### src/rtl/rsa_pkg.sv
// Shared RSA definitions: default operand width, FSM state encodings and the
// fixed start-to-finish latency of the square-and-always-multiply schedule.
package rsa_pkg;

    localparam int DEFAULT_WIDTH = 16;

    typedef enum logic [2:0] {
        IDLE = 3'd0,
        PRE  = 3'd1,
        SQR  = 3'd2,
        MUL  = 3'd3,
        DONE = 3'd4
    } state_t;

    typedef enum logic {
        MM_IDLE = 1'b0,
        MM_RUN  = 1'b1
    } mm_state_t;

    // One reduction op plus a square and a multiply per exponent bit, each
    // WIDTH+1 cycles, then one DONE cycle.
    function automatic int calc_lat(input int w);
        return (2 * w + 1) * (w + 1) + 1;
    endfunction

    localparam int LAT = calc_lat(DEFAULT_WIDTH);

endpackage

### src/rtl/rsa_encrypt_if.sv
// Request/result bundle between a requester (master) and the RSA engine (slave),
// plus read-only views of both FSM states.
interface rsa_encrypt_if #(
    parameter int WIDTH = rsa_pkg::DEFAULT_WIDTH
);
    import rsa_pkg::*;

    // start is a one-cycle request sampled only while the engine is IDLE; m/e/n
    // are captured on that edge. finish is a one-cycle pulse marking c_encrypted
    // valid, and c_encrypted then holds until the next finish. busy covers the
    // cycle after acceptance through the finish cycle.
    logic             start;
    logic [WIDTH-1:0] m;
    logic [WIDTH-1:0] e;
    logic [WIDTH-1:0] n;
    logic [WIDTH-1:0] c_encrypted;
    logic             finish;
    logic             busy;
    state_t           dbg_state;
    mm_state_t        dbg_mm_state;

    modport master (
        output start, m, e, n,
        input  c_encrypted, finish, busy, dbg_state, dbg_mm_state
    );

    modport slave (
        input  start, m, e, n,
        output c_encrypted, finish, busy, dbg_state, dbg_mm_state
    );

endinterface

### src/rtl/rsa_modmul.sv
// Bit-serial interleaved (Blakley) modular multiplier: r = a*b mod n, b < n.
// One load cycle, then WIDTH iterate cycles consuming a MSB first.
module rsa_modmul
    import rsa_pkg::*;
#(
    parameter int WIDTH = DEFAULT_WIDTH
) (
    input  logic             clk,
    input  logic             rst,
    input  logic             op_start,
    input  logic [WIDTH-1:0] a,
    input  logic [WIDTH-1:0] b,
    input  logic [WIDTH-1:0] n,
    output logic             op_done,
    output logic [WIDTH-1:0] r,
    output mm_state_t        dbg_state
);

    localparam int RW = WIDTH + 2;
    localparam int IW = $clog2(WIDTH);

    mm_state_t        r_state;
    mm_state_t        w_next;
    logic [WIDTH-1:0] r_a;
    logic [WIDTH-1:0] r_b;
    logic [WIDTH-1:0] r_n;
    logic [RW-1:0]    r_acc;
    logic [IW-1:0]    r_cnt;

    logic [RW-1:0]    w_n_ext;
    logic             w_sub_en;
    logic [RW-1:0]    w_add;
    logic [RW-1:0]    w_s1;
    logic [RW-1:0]    w_s2;

    // 2r + a_i*b stays below 3n, so two conditional subtracts fully reduce it.
    // With n == 0 the subtracts are off and the value just wraps harmlessly.
    always_comb begin
        w_n_ext  = {2'b00, r_n};
        w_sub_en = (r_n != '0);
        w_add    = (r_acc << 1) + (r_a[WIDTH-1] ? {2'b00, r_b} : {RW{1'b0}});
        w_s1     = (w_sub_en && (w_add >= w_n_ext)) ? (w_add - w_n_ext) : w_add;
        w_s2     = (w_sub_en && (w_s1 >= w_n_ext)) ? (w_s1 - w_n_ext) : w_s1;
    end

    always_comb begin
        w_next  = r_state;
        op_done = 1'b0;
        case (r_state)
            MM_IDLE: if (op_start) w_next = MM_RUN;
            MM_RUN: begin
                if (r_cnt == '0) begin
                    op_done = 1'b1;
                    w_next  = MM_IDLE;
                end
            end
            default: w_next = MM_IDLE;
        endcase
    end

    always_ff @(posedge clk or posedge rst) begin
        if (rst) begin
            r_state <= MM_IDLE;
            r_a     <= '0;
            r_b     <= '0;
            r_n     <= '0;
            r_acc   <= '0;
            r_cnt   <= '0;
        end else begin
            r_state <= w_next;
            if (r_state == MM_IDLE && op_start) begin
                r_a   <= a;
                r_b   <= b;
                r_n   <= n;
                r_acc <= '0;
                r_cnt <= IW'(WIDTH - 1);
            end else if (r_state == MM_RUN) begin
                r_a   <= r_a << 1;
                r_acc <= w_s2;
                r_cnt <= r_cnt - 1'b1;
            end
        end
    end

    assign r         = w_s2[WIDTH-1:0];
    assign dbg_state = r_state;

endmodule

### src/rtl/rsa_encrypt.sv
// RSA public-key operation c = m^e mod n with a fixed square-and-always-multiply
// schedule, so latency is independent of m, e and n.
module rsa_encrypt
    import rsa_pkg::*;
#(
    parameter int WIDTH = DEFAULT_WIDTH
) (
    input logic          clk,
    input logic          rst,
    rsa_encrypt_if.slave bus
);

    localparam int IW = $clog2(WIDTH);

    state_t           r_state;
    state_t           w_next;
    logic [WIDTH-1:0] r_m;
    logic [WIDTH-1:0] r_e;
    logic [WIDTH-1:0] r_n;
    logic [WIDTH-1:0] r_base;
    logic [WIDTH-1:0] r_acc;
    logic [WIDTH-1:0] r_c;
    logic [IW-1:0]    r_bit;
    logic             r_finish;
    logic             r_busy;
    logic             r_op_run;

    logic             w_op_start;
    logic [WIDTH-1:0] w_a;
    logic [WIDTH-1:0] w_b;
    logic             w_op_done;
    logic [WIDTH-1:0] w_r;

    rsa_modmul #(.WIDTH(WIDTH)) u_modmul (
        .clk       (clk),
        .rst       (rst),
        .op_start  (w_op_start),
        .a         (w_a),
        .b         (w_b),
        .n         (r_n),
        .op_done   (w_op_done),
        .r         (w_r),
        .dbg_state (bus.dbg_mm_state)
    );

    // Each compute state issues exactly one modmul; op_start fires on its first cycle.
    always_comb begin
        w_next     = r_state;
        w_op_start = 1'b0;
        w_a        = '0;
        w_b        = '0;
        case (r_state)
            IDLE: if (bus.start) w_next = PRE;
            PRE: begin
                w_op_start = !r_op_run;
                w_a        = r_m;
                w_b        = WIDTH'(1);
                if (w_op_done) w_next = SQR;
            end
            SQR: begin
                w_op_start = !r_op_run;
                w_a        = r_acc;
                w_b        = r_acc;
                if (w_op_done) w_next = MUL;
            end
            MUL: begin
                w_op_start = !r_op_run;
                w_a        = r_acc;
                w_b        = r_base;
                if (w_op_done) w_next = (r_bit == '0) ? DONE : SQR;
            end
            DONE:    w_next = IDLE;
            default: w_next = IDLE;
        endcase
    end

    always_ff @(posedge clk or posedge rst) begin
        if (rst) begin
            r_state  <= IDLE;
            r_m      <= '0;
            r_e      <= '0;
            r_n      <= '0;
            r_base   <= '0;
            r_acc    <= '0;
            r_c      <= '0;
            r_bit    <= '0;
            r_finish <= 1'b0;
            r_busy   <= 1'b0;
            r_op_run <= 1'b0;
        end else begin
            r_state  <= w_next;
            r_finish <= 1'b0;
            if (w_op_start)     r_op_run <= 1'b1;
            else if (w_op_done) r_op_run <= 1'b0;
            case (r_state)
                IDLE: begin
                    if (bus.start) begin
                        r_m    <= bus.m;
                        r_e    <= bus.e;
                        r_n    <= bus.n;
                        r_bit  <= IW'(WIDTH - 1);
                        r_busy <= 1'b1;
                    end else if (r_finish) begin
                        r_busy <= 1'b0;
                    end
                end
                PRE: begin
                    if (w_op_done) begin
                        r_base <= w_r;
                        r_acc  <= (r_n == WIDTH'(1)) ? '0 : WIDTH'(1);
                    end
                end
                SQR: if (w_op_done) r_acc <= w_r;
                MUL: begin
                    // The product is always computed; the exponent bit only selects it.
                    if (w_op_done) begin
                        r_acc <= r_e[r_bit] ? w_r : r_acc;
                        r_bit <= r_bit - 1'b1;
                    end
                end
                DONE: begin
                    r_c      <= (r_n == '0) ? '0 : r_acc;
                    r_finish <= 1'b1;
                end
                default: ;
            endcase
        end
    end

    assign bus.c_encrypted = r_c;
    assign bus.finish      = r_finish;
    assign bus.busy        = r_busy;
    assign bus.dbg_state   = r_state;

endmodule

### src/flat_wrapper.sv
// flat-port wrapper written by rule: the top's interface ports become plain ports
module rsa_encrypt_flat import rsa_pkg::*;
#(
    parameter int WIDTH = DEFAULT_WIDTH
)
  (clk, rst, bus_start, bus_m, bus_e, bus_n, bus_c_encrypted, bus_finish, bus_busy, bus_dbg_state, bus_dbg_mm_state);
  rsa_encrypt_if #(.WIDTH(WIDTH)) bus_i ();
  input logic clk;
  input logic rst;
  input wire logic [$bits(bus_i.start)-1:0] bus_start;
  input wire logic [$bits(bus_i.m)-1:0] bus_m;
  input wire logic [$bits(bus_i.e)-1:0] bus_e;
  input wire logic [$bits(bus_i.n)-1:0] bus_n;
  output wire logic [$bits(bus_i.c_encrypted)-1:0] bus_c_encrypted;
  output wire logic [$bits(bus_i.finish)-1:0] bus_finish;
  output wire logic [$bits(bus_i.busy)-1:0] bus_busy;
  output wire logic [$bits(bus_i.dbg_state)-1:0] bus_dbg_state;
  output wire logic [$bits(bus_i.dbg_mm_state)-1:0] bus_dbg_mm_state;
  assign bus_i.start = bus_start;
  assign bus_i.m = bus_m;
  assign bus_i.e = bus_e;
  assign bus_i.n = bus_n;
  assign bus_c_encrypted = bus_i.c_encrypted;
  assign bus_finish = bus_i.finish;
  assign bus_busy = bus_i.busy;
  assign bus_dbg_state = bus_i.dbg_state;
  assign bus_dbg_mm_state = bus_i.dbg_mm_state;
  rsa_encrypt #(.WIDTH(WIDTH)) u_core (.clk(clk), .rst(rst), .bus(bus_i));
endmodule
### config.mk
export PLATFORM = asap7
export DESIGN_NAME = rsa_encrypt_flat
export DESIGN_NICKNAME = d
export VERILOG_FILES = /design/src/rtl/rsa_pkg.sv /design/src/rtl/rsa_encrypt_if.sv /design/src/rtl/rsa_modmul.sv /design/src/rtl/rsa_encrypt.sv /design/src/flat_wrapper.sv
export SDC_FILE = /design/constraint.sdc
export NUM_CORES = 1
export LEC_CHECK = 0
export BUFFER_PORTS_ARGS = -buffer_cell BUFx4_ASAP7_75t_R
export CORE_MARGIN = 0.5
export CORE_UTILIZATION = 30
export CORNER = TC
export CTS_CLUSTER_DIAMETER = 8
export CTS_CLUSTER_SIZE = 12
export DETAILED_ROUTE_END_ITERATION = 7
export GPL_ROUTABILITY_DRIVEN = 0
export PLACE_DENSITY = 0.43
export SLEW_MARGIN = 20
export SYNTH_ARGS = -nofsm -noshare
export SYNTH_HDL_FRONTEND = slang
export SYNTH_HIERARCHICAL = 1
export SYNTH_MINIMUM_KEEP_SIZE = 0
export SYNTH_SLANG_ARGS = --single-unit
export TNS_END_PERCENT = 30
### constraint.sdc
# times in ps, capacitances in fF
create_clock -name clk -period 2530 [get_ports clk]
set_input_delay 379.5 -clock clk [delete_from_list [all_inputs] [get_ports clk]]
set_output_delay 379.5 -clock clk [all_outputs]
set_load 3 [all_outputs]
### asap7_excerpts/config.mk
# From asap7/config.mk (excerpt)
# The design's config.mk overrides what is set with ?=.
export DONT_USE_CELLS          = *x1p*_ASAP7* *xp*_ASAP7*
export DONT_USE_CELLS          += SDF* ICG*
export PLACE_DENSITY ?= 0.60
export MIN_ROUTING_LAYER       ?= M2
export MIN_CLK_ROUTING_LAYER   ?= M4
export MAX_ROUTING_LAYER       ?= M7
### asap7_excerpts/tech.lef
# From asap7/lef/asap7_tech_1x_201209.lef (excerpt)
LAYER M1
  TYPE ROUTING ;
  DIRECTION VERTICAL ;
  PITCH 0.036 ;
  WIDTH 0.018 ;
END M1
LAYER M2
  TYPE ROUTING ;
  DIRECTION HORIZONTAL ;
  WIDTH 0.018 ;
  PITCH 0.045 0.036 ;
END M2
LAYER M3
  TYPE ROUTING ;
  DIRECTION VERTICAL ;
  PITCH 0.036 ;
  WIDTH 0.018 ;
END M3
LAYER M4
  TYPE ROUTING ;
  DIRECTION HORIZONTAL ;
  PITCH 0.048 ;
  WIDTH 0.024 ;
END M4
LAYER M5
  TYPE ROUTING ;
  DIRECTION VERTICAL ;
  PITCH 0.048 ;
  WIDTH 0.024 ;
END M5
LAYER M6
  TYPE ROUTING ;
  DIRECTION HORIZONTAL ;
  PITCH 0.064 ;
  WIDTH 0.032 ;
END M6
LAYER M7
  TYPE ROUTING ;
  DIRECTION VERTICAL ;
  PITCH 0.064 ;
  WIDTH 0.032 ;
  TYPE ROUTING ;
  DIRECTION VERTICAL ;
END M7
# From asap7/lef/asap7sc7p5t_28_R_1x_220121a.lef (excerpt)
SITE asap7sc7p5t
  CLASS CORE ;
  SIZE 0.054 BY 0.270 ;
END asap7sc7p5t
### asap7_excerpts/setRC.tcl
# From asap7/setRC.tcl (excerpt)
# kohm/um and fF/um, for estimates until the routed wires are extracted.
set_layer_rc -layer M2 -resistance 4.62311E-02 -capacitance 1.84542E-01
set_layer_rc -layer M3 -resistance 3.63251E-02 -capacitance 1.53955E-01
set_layer_rc -layer M4 -resistance 2.03083E-02 -capacitance 1.89434E-01
set_layer_rc -layer M5 -resistance 1.93005E-02 -capacitance 1.71593E-01
set_layer_rc -layer M6 -resistance 1.18619E-02 -capacitance 1.76146E-01
set_layer_rc -layer M7 -resistance 1.25311E-02 -capacitance 1.47030E-01
set_wire_rc -signal -resistance 3.23151E-02 -capacitance 1.73323E-01
set_wire_rc -clock -resistance 5.13971E-02 -capacitance 1.44549E-01
### asap7_excerpts/cells.lib
/* Excerpt of the cell library that the flow read, with its values unchanged. Cells: for some kinds
   of gate, the type with the most total area after synthesis of run 1. Some cells of the worst
   setup path after synthesis of run 1 are included. Some of that path's arcs have their delay
   table, with only the index points near the path's slews and loads. Of an arc's conditions, only
   those that set its delay on the path are kept. Units and nominal conditions, the same in each
   file, are given once. Other cells, attributes and tables are omitted. */
/* asap7/lib/NLDM/asap7sc7p5t_AO_RVT_TT_nldm_211120.lib.gz */
library (asap7sc7p5t_AO_RVT_TT_nldm_211120) {
  delay_model : table_lookup;
  capacitive_load_unit (1,ff);
  leakage_power_unit : "1pW";
  time_unit : "1ps";
  voltage_unit : "1V";
  input_threshold_pct_fall : 50;
  input_threshold_pct_rise : 50;
  nom_temperature : 25;
  nom_voltage : 0.7;
  output_threshold_pct_fall : 50;
  output_threshold_pct_rise : 50;
  slew_lower_threshold_pct_fall : 10;
  slew_lower_threshold_pct_rise : 10;
  slew_upper_threshold_pct_fall : 90;
  slew_upper_threshold_pct_rise : 90;
  operating_conditions (PVT_0P7V_25C) {
    process : 1;
    temperature : 25;
    voltage : 0.7;
  }
  cell (AO21x1_ASAP7_75t_R) {
    area : 0.08748;
    leakage_power () {
      value : 121.333;
    }
    pin (Y) {
      direction : output;
      function : "(A1 * A2) + (B)";
    }
    pin (A1) {
      direction : input;
      capacitance : 0.556025;
    }
    pin (A2) {
      direction : input;
      capacitance : 0.57002;
    }
    pin (B) {
      direction : input;
      capacitance : 0.570737;
    }
  }
}
/* asap7/lib/NLDM/asap7sc7p5t_INVBUF_RVT_TT_nldm_220122.lib.gz */
library (asap7sc7p5t_INVBUF_RVT_TT_nldm_211120) {
  lu_table_template (delay_template_7x7_x1) {
    variable_1 : input_net_transition;
    variable_2 : total_output_net_capacitance;
  }
  cell (BUFx3_ASAP7_75t_R) {
    area : 0.08748;
    pin (Y) {
      direction : output;
      function : "A";
      timing () {
        related_pin : "A";
        timing_sense : positive_unate;
        timing_type : combinational;
        cell_fall (delay_template_7x7_x1) {
          index_1 ("10, 20");
          index_2 ("5.76, 11.52, 23.04");
          values ( \
            "24.3236, 30.9962, 43.6936", \
            "27.9728, 34.4761, 47.1618" \
          );
        }
      }
    }
    pin (A) {
      direction : input;
      capacitance : 0.62959;
    }
  }
  cell (INVx1_ASAP7_75t_R) {
    area : 0.04374;
    pin (Y) {
      direction : output;
      function : "!A";
      timing () {
        related_pin : "A";
        timing_sense : negative_unate;
        timing_type : combinational;
        cell_fall (delay_template_7x7_x1) {
          index_1 ("10, 20, 40, 80, 160");
          index_2 ("0.72, 1.44, 2.88");
          values ( \
            "7.71302, 10.1596, 14.8368", \
            "10.1061, 13.3743, 18.4017", \
            "13.269, 17.8226, 24.5832", \
            "17.3575, 23.7179, 33.1966", \
            "22.5185, 31.2389, 44.3655" \
          );
        }
      }
    }
    pin (A) {
      direction : input;
      capacitance : 0.619928;
    }
  }
}
/* asap7/lib/NLDM/asap7sc7p5t_OA_RVT_TT_nldm_211120.lib.gz */
library (asap7sc7p5t_OA_RVT_TT_nldm_211120) {
  lu_table_template (delay_template_7x7_x1) {
    variable_1 : input_net_transition;
    variable_2 : total_output_net_capacitance;
  }
  cell (OA21x2_ASAP7_75t_R) {
    area : 0.10206;
    leakage_power () {
      value : 177.822;
    }
    pin (Y) {
      direction : output;
      function : "(A1 * B) + (A2 * B)";
    }
    pin (A1) {
      direction : input;
      capacitance : 0.554684;
    }
    pin (A2) {
      direction : input;
      capacitance : 0.584891;
    }
    pin (B) {
      direction : input;
      capacitance : 0.572654;
    }
  }
  cell (OAI21x1_ASAP7_75t_R) {
    area : 0.11664;
    pin (Y) {
      direction : output;
      function : "(!A1 * !A2) + (!B)";
      timing () {
        related_pin : "B";
        timing_sense : negative_unate;
        timing_type : combinational;
        when : "(!A1 * A2)";
        cell_rise (delay_template_7x7_x1) {
          index_1 ("5, 10, 20");
          index_2 ("0.72, 1.44");
          values ( \
            "5.88369, 7.38164", \
            "7.60253, 9.22537", \
            "10.0604, 12.2765" \
          );
        }
      }
    }
    pin (A1) {
      direction : input;
      capacitance : 1.1124;
    }
    pin (A2) {
      direction : input;
      capacitance : 0.952497;
    }
    pin (B) {
      direction : input;
      capacitance : 1.25069;
    }
  }
}
/* asap7/lib/NLDM/asap7sc7p5t_SEQ_RVT_TT_nldm_220123.lib */
library (asap7sc7p5t_SEQ_RVT_TT_nldm_220123) {
  cell (DFFASRHQNx1_ASAP7_75t_R) {
    area : 0.37908;
    leakage_power () {
      value : 288.555;
    }
    pin (QN) {
      direction : output;
      function : "IQN";
    }
    pin (CLK) {
      direction : input;
      capacitance : 0.462899;
    }
    pin (D) {
      direction : input;
      capacitance : 0.561679;
    }
    pin (RESETN) {
      direction : input;
      capacitance : 0.73979;
    }
    pin (SETN) {
      direction : input;
      capacitance : 1.07945;
    }
    ff (IQN,IQNN) {
      clear : "!SETN";
      clocked_on : "CLK";
      next_state : "!D";
      preset : "!RESETN";
    }
  }
}
/* asap7/lib/NLDM/asap7sc7p5t_SIMPLE_RVT_TT_nldm_211120.lib.gz */
library (asap7sc7p5t_SIMPLE_RVT_TT_nldm_211120) {
  lu_table_template (delay_template_7x7_x1) {
    variable_1 : input_net_transition;
    variable_2 : total_output_net_capacitance;
  }
  cell (AND3x1_ASAP7_75t_R) {
    area : 0.08748;
    pin (Y) {
      direction : output;
      function : "(A * B * C)";
      timing () {
        related_pin : "B";
        timing_sense : positive_unate;
        timing_type : combinational;
        cell_rise (delay_template_7x7_x1) {
          index_1 ("10, 20");
          index_2 ("0.72, 1.44, 2.88");
          values ( \
            "24.1001, 27.8392, 34.2918", \
            "26.3619, 30.0796, 36.5231" \
          );
        }
      }
    }
    pin (A) {
      direction : input;
      capacitance : 0.589755;
    }
    pin (B) {
      direction : input;
      capacitance : 0.553015;
    }
    pin (C) {
      direction : input;
      capacitance : 0.55229;
    }
  }
  cell (FAx1_ASAP7_75t_R) {
    area : 0.20412;
    pin (CON) {
      direction : output;
      function : "(!A * !B) + (!A * !CI) + (!B * !CI)";
    }
    pin (SN) {
      direction : output;
      function : "(A * B * !CI) + (A * !B * CI) + (!A * B * CI) + (!A * !B * !CI)";
      timing () {
        related_pin : "B";
        timing_sense : non_unate;
        timing_type : combinational;
        cell_rise (delay_template_7x7_x1) {
          index_1 ("10, 20");
          index_2 ("1.44, 2.88");
          values ( \
            "47.6235, 73.225", \
            "50.7684, 76.449" \
          );
        }
      }
    }
    pin (A) {
      direction : input;
      capacitance : 1.82696;
    }
    pin (B) {
      direction : input;
      capacitance : 1.99671;
    }
    pin (CI) {
      direction : input;
      capacitance : 1.49446;
    }
  }
  cell (NAND2x1_ASAP7_75t_R) {
    area : 0.08748;
    leakage_power () {
      value : 91.2355;
    }
    pin (Y) {
      direction : output;
      function : "(!A) + (!B)";
    }
    pin (A) {
      direction : input;
      capacitance : 0.990183;
    }
    pin (B) {
      direction : input;
      capacitance : 0.990331;
    }
  }
  cell (XNOR2x2_ASAP7_75t_R) {
    area : 0.16038;
    leakage_power () {
      value : 236.537;
    }
    pin (Y) {
      direction : output;
      function : "(A * B) + (!A * !B)";
    }
    pin (A) {
      direction : input;
      capacitance : 0.972655;
    }
    pin (B) {
      direction : input;
      capacitance : 0.940348;
    }
  }
}
The excerpt's cells in the synthesized netlist of run 1
- cells by type (cell type ; number ; area of all instances (µm²)):
    DFFASRHQNx1 ; 176 ; 66.718
    OA21x2 ; 137 ; 13.982
    NAND2x1 ; 158 ; 13.822
    XNOR2x2 ; 77 ; 12.349
    AO21x1 ; 106 ; 9.273
    AND3x1 ; 81 ; 7.086
    INVx1 ; 105 ; 4.593
    OAI21x1 ; 24 ; 2.799
    BUFx3 ; 21 ; 1.837
    FAx1 ; 5 ; 1.021
    other types (45) ; 638 ; 76.705
    total ; 1528 ; 210.185

Cell delays on the worst setup path before layout of run 1
No wires, ideal clock.
- kind: reg-to-reg
- clock arrival at the launching flip-flop: 0.0 ps
- arcs (cell type ; arc ; edge in and out ; slew at the input (ps) ; load capacitance (fF) ; cell delay (ps)):
    DFFASRHQNx1 ; CLK->QN ; rise->fall ; 0.0 ; 2.34 ; 62.1
    BUFx12f ; A->Y ; fall->fall ; 34.3 ; 12.37 ; 28.6
    BUFx6f ; A->Y ; fall->fall ; 13.5 ; 8.14 ; 22.7
    BUFx6f ; A->Y ; fall->fall ; 14.0 ; 8.78 ; 23.3
    BUFx3 ; A->Y ; fall->fall ; 14.7 ; 6.72 ; 27.1
    OR2x2 ; B->Y ; fall->fall ; 19.6 ; 2.00 ; 28.5
    FAx1 ; B->SN ; fall->rise ; 13.5 ; 2.66 ; 70.5
    INVx1 ; A->Y ; rise->fall ; 86.3 ; 2.00 ; 28.1
    FAx1 ; B->CON ; fall->rise ; 32.0 ; 2.61 ; 44.2
    FAx1 ; CI->CON ; rise->fall ; 65.9 ; 2.10 ; 40.3
    MAJx2 ; B->Y ; fall->fall ; 49.6 ; 0.96 ; 40.4
    MAJx2 ; C->Y ; fall->fall ; 11.3 ; 1.39 ; 29.0
    (+10 left out) ; -- ; -- ; -- ; -- ; --
    OAI22x1 ; B2->Y ; fall->rise ; 11.4 ; 2.61 ; 21.6
    OA21x2 ; A1->Y ; rise->rise ; 34.6 ; 2.09 ; 31.6
    AND3x1 ; B->Y ; rise->rise ; 15.5 ; 2.50 ; 33.8
    OR3x1 ; A->Y ; rise->rise ; 27.7 ; 2.63 ; 27.2
    OA21x2 ; A1->Y ; rise->rise ; 26.3 ; 3.23 ; 32.0
    OR2x2 ; B->Y ; rise->rise ; 20.1 ; 1.65 ; 23.5
    AND3x1 ; B->Y ; rise->rise ; 12.0 ; 1.37 ; 27.9
    OR2x2 ; A->Y ; rise->rise ; 19.0 ; 1.58 ; 23.9
    INVx1 ; A->Y ; rise->fall ; 11.9 ; 0.46 ; 7.2
    AO32x1 ; A3->Y ; fall->fall ; 6.7 ; 0.57 ; 29.6
    AO21x1 ; B->Y ; fall->fall ; 11.0 ; 1.25 ; 24.6
    OAI21x1 ; B->Y ; fall->rise ; 13.3 ; 0.56 ; 8.0
- arrival: 1028.2 ps
- required time: 2502.0 ps
- slack: 1473.8 ps

==> impl_metrics.csv, run 1 <==
group,metric,value,unit
logic_synthesis,ys_seq_elements,176,
floorplanning,initial_core_util,0.304,
timing,rsz_0062_raised_after_global_routing,"false",
clock_tree,cts.sinks,176,
logic_synthesis,synth-main-ff-cell,"DFFASRHQNx1",
route,wl_per_cell,2.93,um
timing,min_period_over_period,0.466,
place,placed_area,224,um^2
clock_tree,cts_repair_resize_count,0,
min_path,hold_class,"register to register",
layout,design.final.nets,1750,
clock_tree,tritoncts.num_buffers,17,
timing,final-setup-viol-count,0,
status,status,"finished clean",
setup_path,cpLargestDelayFamily,"simple AND/OR/NAND/NOR gates",
layout,final_area,233,um^2
clock_tree,clk_root_buffer_cell,"BUFx8",
route,route.detailed.vias_per_inst,7.94,
job,cap_violations,0,
logic_synthesis,synth_top_cell_by_area,"DFFASRHQNx1",
timing,worst_slew_pin_slew,238,ps
route,finalWirelength,5720,um
grt,via_count_of_the_first_global_routing_pass,13700,
route,detail_route.wirelength.m2,2440,um
clock_tree,cts.clk_slew.worst_paths,18,ps
floorplanning,design.core.area,692,um^2
setup_path,worst-path-stages,29,
layout,area_delta_synth_final,10.8,%
timing,totalNegativeSetupSlack,0,ps
timing,finalHoldViolations,0,
grt,grt.total_usage,0.0908,
layout,drive_gt1_frac,0.346,
setup_path,critical_path_buf_inv_count,4,
clock_tree,clk_path_buf_depth,2,
route,route.antenna.remaining_nets,0,
floorplanning,fp-row-count,97,
timing,timing.max_slew.rel_slack,0.257,
setup_path,start_kind,"register",
route,num_vias,15500,
floorplanning,fp.dieH,27.5,um
route,dr_wl_m4,343,um
logic_synthesis,synth.distinct_cells,55,
timing,finalWorstSetupSlack,1350,ps
route,drtIter0Drc,382,
logic_synthesis,synth.yosys.seq_area_share,0.317,
setup_path,endpoint_kind,"register",
timing,fmax,0.847,GHz
logic_synthesis,synth_area_per_cell,0.138,um^2
clock_tree,h_tree_lvls,4,
place,io_buffer_count,72,
min_path,min_delay_path_depth,1,
floorplanning,floorplan.die_area,755,um^2
floorplanning,top_level_ports,73,
clock_tree,hold_buffers,0,
route,amount_of_wire_on_m3_after_detailed_routing,2850,um
floorplanning,chipWidth,27.5,um
setup_path,critical_path.max_stage_delay,87,ps
grt,grt_pass1_wl,8430,um
logic_synthesis,post_synth_inst_count,1528,
setup_path,crit_type,"register to register",
clock_tree,post-cts-setup-buffer-count,0,
setup_path,critical_path.max_fanout,45,
timing,drv_slew,0,
setup_path,r2r.worst_path.cells,29,
logic_synthesis,synth.top_cell.area_share,0.317,
layout,antenna-diode-count,0,
timing,hold_ws,48.7,ps
grt,grt_overflow_total,0,
setup_path,cpMaxStageDelayCell,"FAx1",
logic_synthesis,synthTopCellsByArea,"DFFASRHQNx1, OA21x2, NAND2x1",
logic_synthesis,postSynth.asyncResetShare,1.00,
setup_path,timing.critical_path.arrival,1239,ps
route,drt-pass1-iter-count,6,
setup_path,cpMostUsedCell,"FAx1",
setup_path,required,2589,ps
clock_tree,tritoncts,"built",
clock_tree,insertion_delay_to_the_later_sink_of_the_worst_skew_pair,87,ps
place,post-dp-hpwl,4270,um
route,detail_route.drc_violations,0,
timing,timing.clock.skew,10.9,ps
place,place_worst_setup_slack,1356,ps
logic_synthesis,synth.yosys.warnings,34,
grt,grt_start_max_net_pins,67,
logic_synthesis,mappedNetlistArea,210,um^2
timing,period_minus_slack,1180,ps
[cells in the final DEF, fill, tap and decap left out, types with 6 or more instances in the layout]
cell / instances
NAND3x1: 13
BUFx3: 7
OA21x2: 137
AO21x2: 12
AND2x2: 47
OR3x1: 32
NOR2x1: 39
AOI21x1: 44
DFFASRHQNx1: 176
AO32x1: 12
AOI22x1: 9
AND4x1: 14
XNOR2x2: 77
OAI21x1: 24
AO211x2: 10
AO21x1: 106
AO221x1: 20
NAND2x1: 158
OR4x1: 18
XNOR2x1: 11
OAI22x1: 34
INVx2: 8
BUFx4: 72
OA211x2: 60
TIEHIx1: 176
OA31x2: 12
MAJx2: 27
AO31x2: 12
NOR3x1: 6
XOR2x2: 17
OR2x2: 31
BUFx16f: 16
AOI211x1: 11
AND3x1: 81
AND5x1: 10
INVx1: 102
[routing by layer]
layer	vias up	part of all wire	track usage
M1	5533	-	-
M6	0	0	0
M3	648	0.50	0.184
M2	9207	0.43	0.219
M4	91	0.060	0.0238
M7	-	0	0
M5	0	0.016	0.0156
[metrics by stage]
step / util / std cells
2_1_floorplan: - / 1702
3_3_place_gp: 0.323 / 1918
3_5_place_dp: 0.323 / 1918
4_1_cts: 0.337 / 1950
5_1_grt: 0.337 / 1950
6_report: 0.337 / 1950
[final timing paths]
path | endpoint | start | slack, ps
worst max-delay path | u_core/r_acc[0] | u_core/u_modmul/r_a[15] | 1350
worst min-delay path | u_core/u_modmul/r_a[3] | u_core/u_modmul/r_a[2] | 49
worst max register to register | u_core/r_acc[0] | u_core/u_modmul/r_a[15] | 1350
worst min register to register | u_core/u_modmul/r_a[3] | u_core/u_modmul/r_a[2] | 49
max in group asynchronous | u_core/r_base[15] | rst | 2047
min in group asynchronous | u_core/u_modmul/r_n[9] | rst | 317
[registers in the layout, indices dropped and copies added, names as in the netlist, 3 cells and up]
name,cells
u_core/u_modmul/r_acc,17
u_core/bus.c_encrypted,16
u_core/r_acc,16
u_core/r_base,16
u_core/r_e,16
u_core/r_m,16
u_core/r_n,16
u_core/u_modmul/r_a,16
u_core/u_modmul/r_b,16
u_core/u_modmul/r_n,16
u_core/r_bit,4
u_core/u_modmul/r_cnt,4
u_core/bus.dbg_state,3
[cell usage after synthesis (9+ instances only)]
cell and count:
DFFASRHQNx1 176, NAND2x1 158, OA21x2 137, AO21x1 106
INVx1 105, AND3x1 81, XNOR2x2 77, BUFx2 69
OA211x2 60, AND2x2 47, AOI21x1 44, NOR2x1 39
OAI22x1 34, OR3x1 32, OR2x2 31, MAJx2 27
OAI21x1 24, BUFx3 21, AO221x1 20, OR4x1 18
XOR2x2 17, AND4x1 14, NAND3x1 13, AO21x2 12
AO31x2 12, AO32x1 12, OA31x2 12, AOI211x1 11
BUFx6f 11, XNOR2x1 11, AND5x1 10, AO211x2 10
AOI22x1 9
[worst register-to-register path: cells and delay by family (launching register included)]
family	cells	stage delay, ps
and+or+nand+nor	10	352
DFF	1	55
AOI/OAI and AO/OA	8	317
buffers and inverters	4	113
adders and majority gates	7	322
[layout make-up]
type	instances	area, um^2
flip-flops and latches	176	66.7
repair buffers	81	8.25
clock buffers	17	5.31
clock inverters	15	3.89
multi-input cells	1131	129
inverters	111	5.00
well taps	243	7.09
fillers	3353	459
tie cells	176	7.70
[kinds of logic (layout without fill, tap and decap cells)]
logic type	Yosys count	in the layout	share of synthesized area
xor gates and xnor gates	107	107	0.0825
AOI/OAI and AO/OA	518	518	0.296
buffers and inverters	219	224	0.0691
DFF	176	176	0.317
adders and majority gates	32	32	0.0217
and+or+nand+nor	474	474	0.213
other	2	176	0.000416
Power of run 1 is not shown: default switching activity piles up to over one toggle a cycle in this logic, so the estimate is an artifact.
==> run 2, diff against run 1 <==
Clock period 2530 ps to 1190 ps, I/O delays scaled along.
==> impl_metrics.csv, run 2 (synthesized netlist as in run 1, its figures left out) <==
group,metric,value,unit
status,status,"finished clean",
layout,mostFrequentLayoutCells,"DFFASRHQNx1, TIEHIx1, NAND2x1",
min_path,hold_class,"register to register",
route,detail_route.drc_violations,0,
clock_tree,tritoncts,"built",
timing,timing.clock.skew,7.88,ps
layout,largest_reg_flops,17,
layout,fillers,3325,
floorplanning,top_level_ports,73,
setup_path,critical_path.max_fanout,40,
clock_tree,insertion_delay_to_the_later_sink_of_the_worst_skew_pair,85,ps
route,drt-pass1-iter-count,6,
setup_path,crit_type,"register to register",
floorplanning,initial_core_util,0.304,
clock_tree,cts.clk_slew.worst_paths,17,ps
timing,final-setup-viol-count,0,
route,detail_route.wirelength.m2,2450,um
route,route.detailed.vias_per_inst,7.89,
place,post-dp-hpwl,4290,um
layout,drive_gt1_frac,0.347,
clock_tree,clk_root_buffer_cell,"BUFx8",
timing,finalHoldViolations,0,
timing,fmax,0.915,GHz
setup_path,required,1253,ps
place,placed_area,224,um^2
layout,design.final.nets,1751,
grt,grt_start_max_net_pins,62,
layout,final_cells,1951,
timing,min_period_over_period,0.918,
floorplanning,chipWidth,27.5,um
clock_tree,clk_path_buf_depth,2,
clock_tree,cts_repair_resize_count,0,
clock_tree,cts.sinks,176,
floorplanning,design.core.area,692,um^2
grt,via_count_of_the_first_global_routing_pass,13500,
timing,worst_slew_pin_slew,235,ps
route,amount_of_wire_on_m3_after_detailed_routing,2890,um
clock_tree,tritoncts.num_buffers,17,
route,dr_wl_m4,303,um
floorplanning,fp.dieH,27.5,um
timing,period_minus_slack,1092,ps
grt,grt.total_usage,0.0912,
place,io_buffer_count,72,
setup_path,start_kind,"register",
route,finalWirelength,5710,um
clock_tree,hold_buffers,0,
setup_path,timing.critical_path.arrival,1156,ps
setup_path,endpoint_kind,"register",
timing,totalNegativeSetupSlack,0,ps
layout,antenna-diode-count,0,
job,cap_violations,0,
grt,grt_overflow_total,0,
route,drtIter0Drc,360,
route,wl_per_cell,2.93,um
place,cell_count_after_placement,1919,
timing,rsz_0062_raised_after_global_routing,"false",
floorplanning,fp-row-count,97,
layout,area_delta_synth_final,10.7,%
layout,largest_register,"u_core/u_modmul/r_acc",
clock_tree,h_tree_lvls,4,
timing,drv_slew,0,
timing,timing.max_slew.rel_slack,0.264,
layout,final_area,233,um^2
floorplanning,floorplan.die_area,755,um^2
grt,grt_pass1_wl,8430,um
route,num_vias,15400,
route,route.antenna.remaining_nets,0,
clock_tree,post-cts-setup-buffer-count,0,
[run 2: changes by cell type in the layout (fill, tap and decap cells not counted), sizes merged]
cell / change
BUF: +1
CKINVDC: -2
INV: +2
[run 2: path summary, 6_finish.rpt]
path,from,end,slack [ps],cells after the start
hold reg to reg,u_core/u_modmul/r_a[2],u_core/u_modmul/r_a[3],50,1
setup reg to reg,u_core/u_modmul/r_a[15],u_core/r_acc[0],98,27
min in group asynchronous,rst,u_core/r_n[9],121,2
max in group asynchronous,rst,u_core/r_base[11],905,3
hold / removal,u_core/u_modmul/r_a[2],u_core/u_modmul/r_a[3],50,1
setup / recovery,u_core/u_modmul/r_a[15],u_core/r_acc[0],98,27
[run 2: area by class of cell]
| type | instances | area [um^2] | share of cell area |
|---|---|---|---|
| inverter | 111 | 5.00 | 0.0215 |
| timing repair buffer | 82 | 8.28 | 0.0356 |
| tap | 243 | 7.09 | 0.0305 |
| clock inverter | 15 | 3.65 | 0.0157 |
| sequential | 176 | 66.7 | 0.287 |
| clock buffer | 17 | 5.31 | 0.0228 |
| multi-input combinational | 1131 | 129 | 0.554 |
| tie | 176 | 7.70 | 0.0331 |
[run 2: stage by stage]
stage	hold slack, ps	util	setup slack [ps]
after floorplan	54.1	-	134
after global placement	55.6	0.323	122
after detailed placement	55.6	0.323	112
after CTS	50.5	0.336	112
after global routing	52.9	0.336	68.6
final	50.5	0.336	97.5
[run 2: worst max-delay path: stages, from the launching register on]
cell	delay (ps)
DFFASRHQNx1	78
BUFx3	69
INVx2	55
OA211x2	63
OR3x2	47
AO21x2	39
AND3x2	27
OR5x1	59
AO221x1	36
AND3x2	27
NOR2x1	50
OA211x2	49
OR2x2	29
FAx1	27
INVx1	24
MAJx2	31
OAI22x1	19
OA21x2	35
AND3x1	25
OR3x1	41
OAI21x1	48
OR2x2	40
AND3x1	29
OR2x2	25
INVx1	8
AO32x1	30
AO21x1	26
OAI21x1	9
[run 2: metal layers]
| layer | vias to the layer above | global-route usage | share of wire |
|---|---|---|---|
| M1 | 5532 | - | - |
| M2 | 9127 | 0.223 | 0.43 |
| M3 | 657 | 0.187 | 0.51 |
| M4 | 75 | 0.0190 | 0.053 |
| M5 | 0 | 0.0142 | 0.013 |
| M6 | 0 | 0 | 0 |
| M7 | - | 0 | 0 |
Power of run 2 is left out for the same reason.
==> run 3, diff against run 2 <==
Settings changed: CELL_PAD_IN_SITES_DETAIL_PLACEMENT set to 0, CELL_PAD_IN_SITES_GLOBAL_PLACEMENT set to 2, HOLD_SLACK_MARGIN set to 8.0, PLACE_DENSITY 0.43 to 0.58, SETUP_SLACK_MARGIN set to 30.0.
==> impl_metrics.csv, run 3 (synthesized netlist as in run 1, its figures left out) <==
group,metric,value,unit
status,status,"finished clean",
layout,drive_gt1_frac,0.348,
layout,design.final.nets,1755,
job,cap_violations,0,
route,drtIter0Drc,308,
setup_path,timing.critical_path.arrival,1144,ps
clock_tree,h_tree_lvls,4,
route,num_vias,15500,
clock_tree,cts.clk_slew.worst_paths,15,ps
clock_tree,cts.sinks,176,
layout,mostFrequentLayoutCells,"DFFASRHQNx1, TIEHIx1, NAND2x1",
place,post-dp-hpwl,4520,um
clock_tree,post-cts-setup-buffer-count,0,
timing,worst_slew_pin_slew,236,ps
timing,timing.clock.skew,7.68,ps
floorplanning,initial_core_util,0.304,
layout,antenna-diode-count,0,
timing,final-setup-viol-count,0,
route,detail_route.wirelength.m2,2660,um
setup_path,critical_path.max_fanout,40,
floorplanning,chipWidth,27.5,um
grt,grt_overflow_total,0,
timing,min_period_over_period,0.914,
timing,finalHoldViolations,0,
grt,grt.total_usage,0.0941,
clock_tree,tritoncts.num_buffers,17,
timing,fmax,0.919,GHz
floorplanning,top_level_ports,73,
layout,area_delta_synth_final,9.95,%
timing,rsz_0062_raised_after_global_routing,"false",
setup_path,endpoint_kind,"register",
timing,drv_slew,0,
setup_path,required,1246,ps
grt,grt_start_max_net_pins,63,
clock_tree,insertion_delay_to_the_later_sink_of_the_worst_skew_pair,83,ps
place,io_buffer_count,72,
min_path,hold_class,"register to register",
clock_tree,clk_path_buf_depth,2,
floorplanning,floorplan.die_area,755,um^2
layout,fillers,3358,
route,drt-pass1-iter-count,4,
route,dr_wl_m4,297,um
timing,timing.max_slew.rel_slack,0.263,
route,route.detailed.vias_per_inst,7.94,
clock_tree,clk_root_buffer_cell,"BUFx8",
route,finalWirelength,5990,um
clock_tree,tritoncts,"built",
layout,largest_reg_flops,17,
grt,via_count_of_the_first_global_routing_pass,13300,
layout,final-seq-area,66.7,um^2
grt,grt_pass1_wl,8660,um
setup_path,cpMaxStageDelayCell,"DFFASRHQNx1",
route,route.antenna.remaining_nets,0,
setup_path,critical_path.max_stage_delay,77,ps
route,detail_route.drc_violations,0,
timing,period_minus_slack,1088,ps
floorplanning,fp-row-count,97,
clock_tree,hold_buffers,0,
layout,multiInputGateArea,129,um^2
route,amount_of_wire_on_m3_after_detailed_routing,2960,um
timing,totalNegativeSetupSlack,0,ps
setup_path,start_kind,"register",
route,wl_per_cell,3.06,um
clock_tree,cts_repair_resize_count,0,
floorplanning,design.core.area,692,um^2
setup_path,crit_type,"register to register",
setup_path,cpMostUsedCell,"OR2x2",
layout,largest_register,"u_core/u_modmul/r_acc",
floorplanning,fp.dieH,27.5,um
run 3: path summary, 6_finish.rpt:
path	start	to	slack, ps	cells after the start
setup / recovery	u_core/u_modmul/r_a[15]	u_core/r_acc[0]	102	27
hold / removal	u_core/u_modmul/r_a[8]	u_core/u_modmul/r_a[9]	51	1
setup reg to reg	u_core/u_modmul/r_a[15]	u_core/r_acc[0]	102	27
hold reg to reg	u_core/u_modmul/r_a[8]	u_core/u_modmul/r_a[9]	51	1
max in group asynchronous	rst	u_core/r_m[10]	881	3
min in group asynchronous	rst	u_core/u_modmul/r_n[3]	126	2
run 3: routing by layer:
layer,part of all wire,global-route usage,vias up
M1,-,-,5545
M2,0.44,0.241,9255
M3,0.49,0.189,668
M4,0.050,0.0144,62
M5,0.012,0.0139,0
M6,0,0,0
M7,0,0,-
run 3: worst max-delay path, delay by kind of cell (launching register included):
family	cells	cell delay, ps
flip-flops	1	77
buffers and inverters	4	158
adder cells (fa/ha/maj)	2	58
AND/OR/NAND/NOR	11	398
AO/OA/AOI/OAI	10	347
run 3: metrics by stage:
stage | utilization | cell area, um^2 | setup WS (ps) | hold WS (ps) | cells
2_1_floorplan | - | 218 | 134 | 54.1 | 1702
3_3_place_gp | 0.324 | 224 | 134 | 56.1 | 1923
3_5_place_dp | 0.324 | 224 | 124 | 56.5 | 1923
4_1_cts | 0.334 | 231 | 118 | 51.7 | 1955
5_1_grt | 0.334 | 231 | 67.5 | 52.1 | 1955
6_report | 0.334 | 231 | 102 | 50.8 | 1955
run 3: cell type report:
class | count | area share
clock buffer | 27 | 0.0288
clock inverter | 5 | 0.00215
inverter | 111 | 0.0216
multi-input combinational | 1131 | 0.558
sequential | 176 | 0.289
tap | 243 | 0.0307
tie | 176 | 0.0333
timing repair buffer | 86 | 0.0371
Power of run 3 is left out for the same reason.
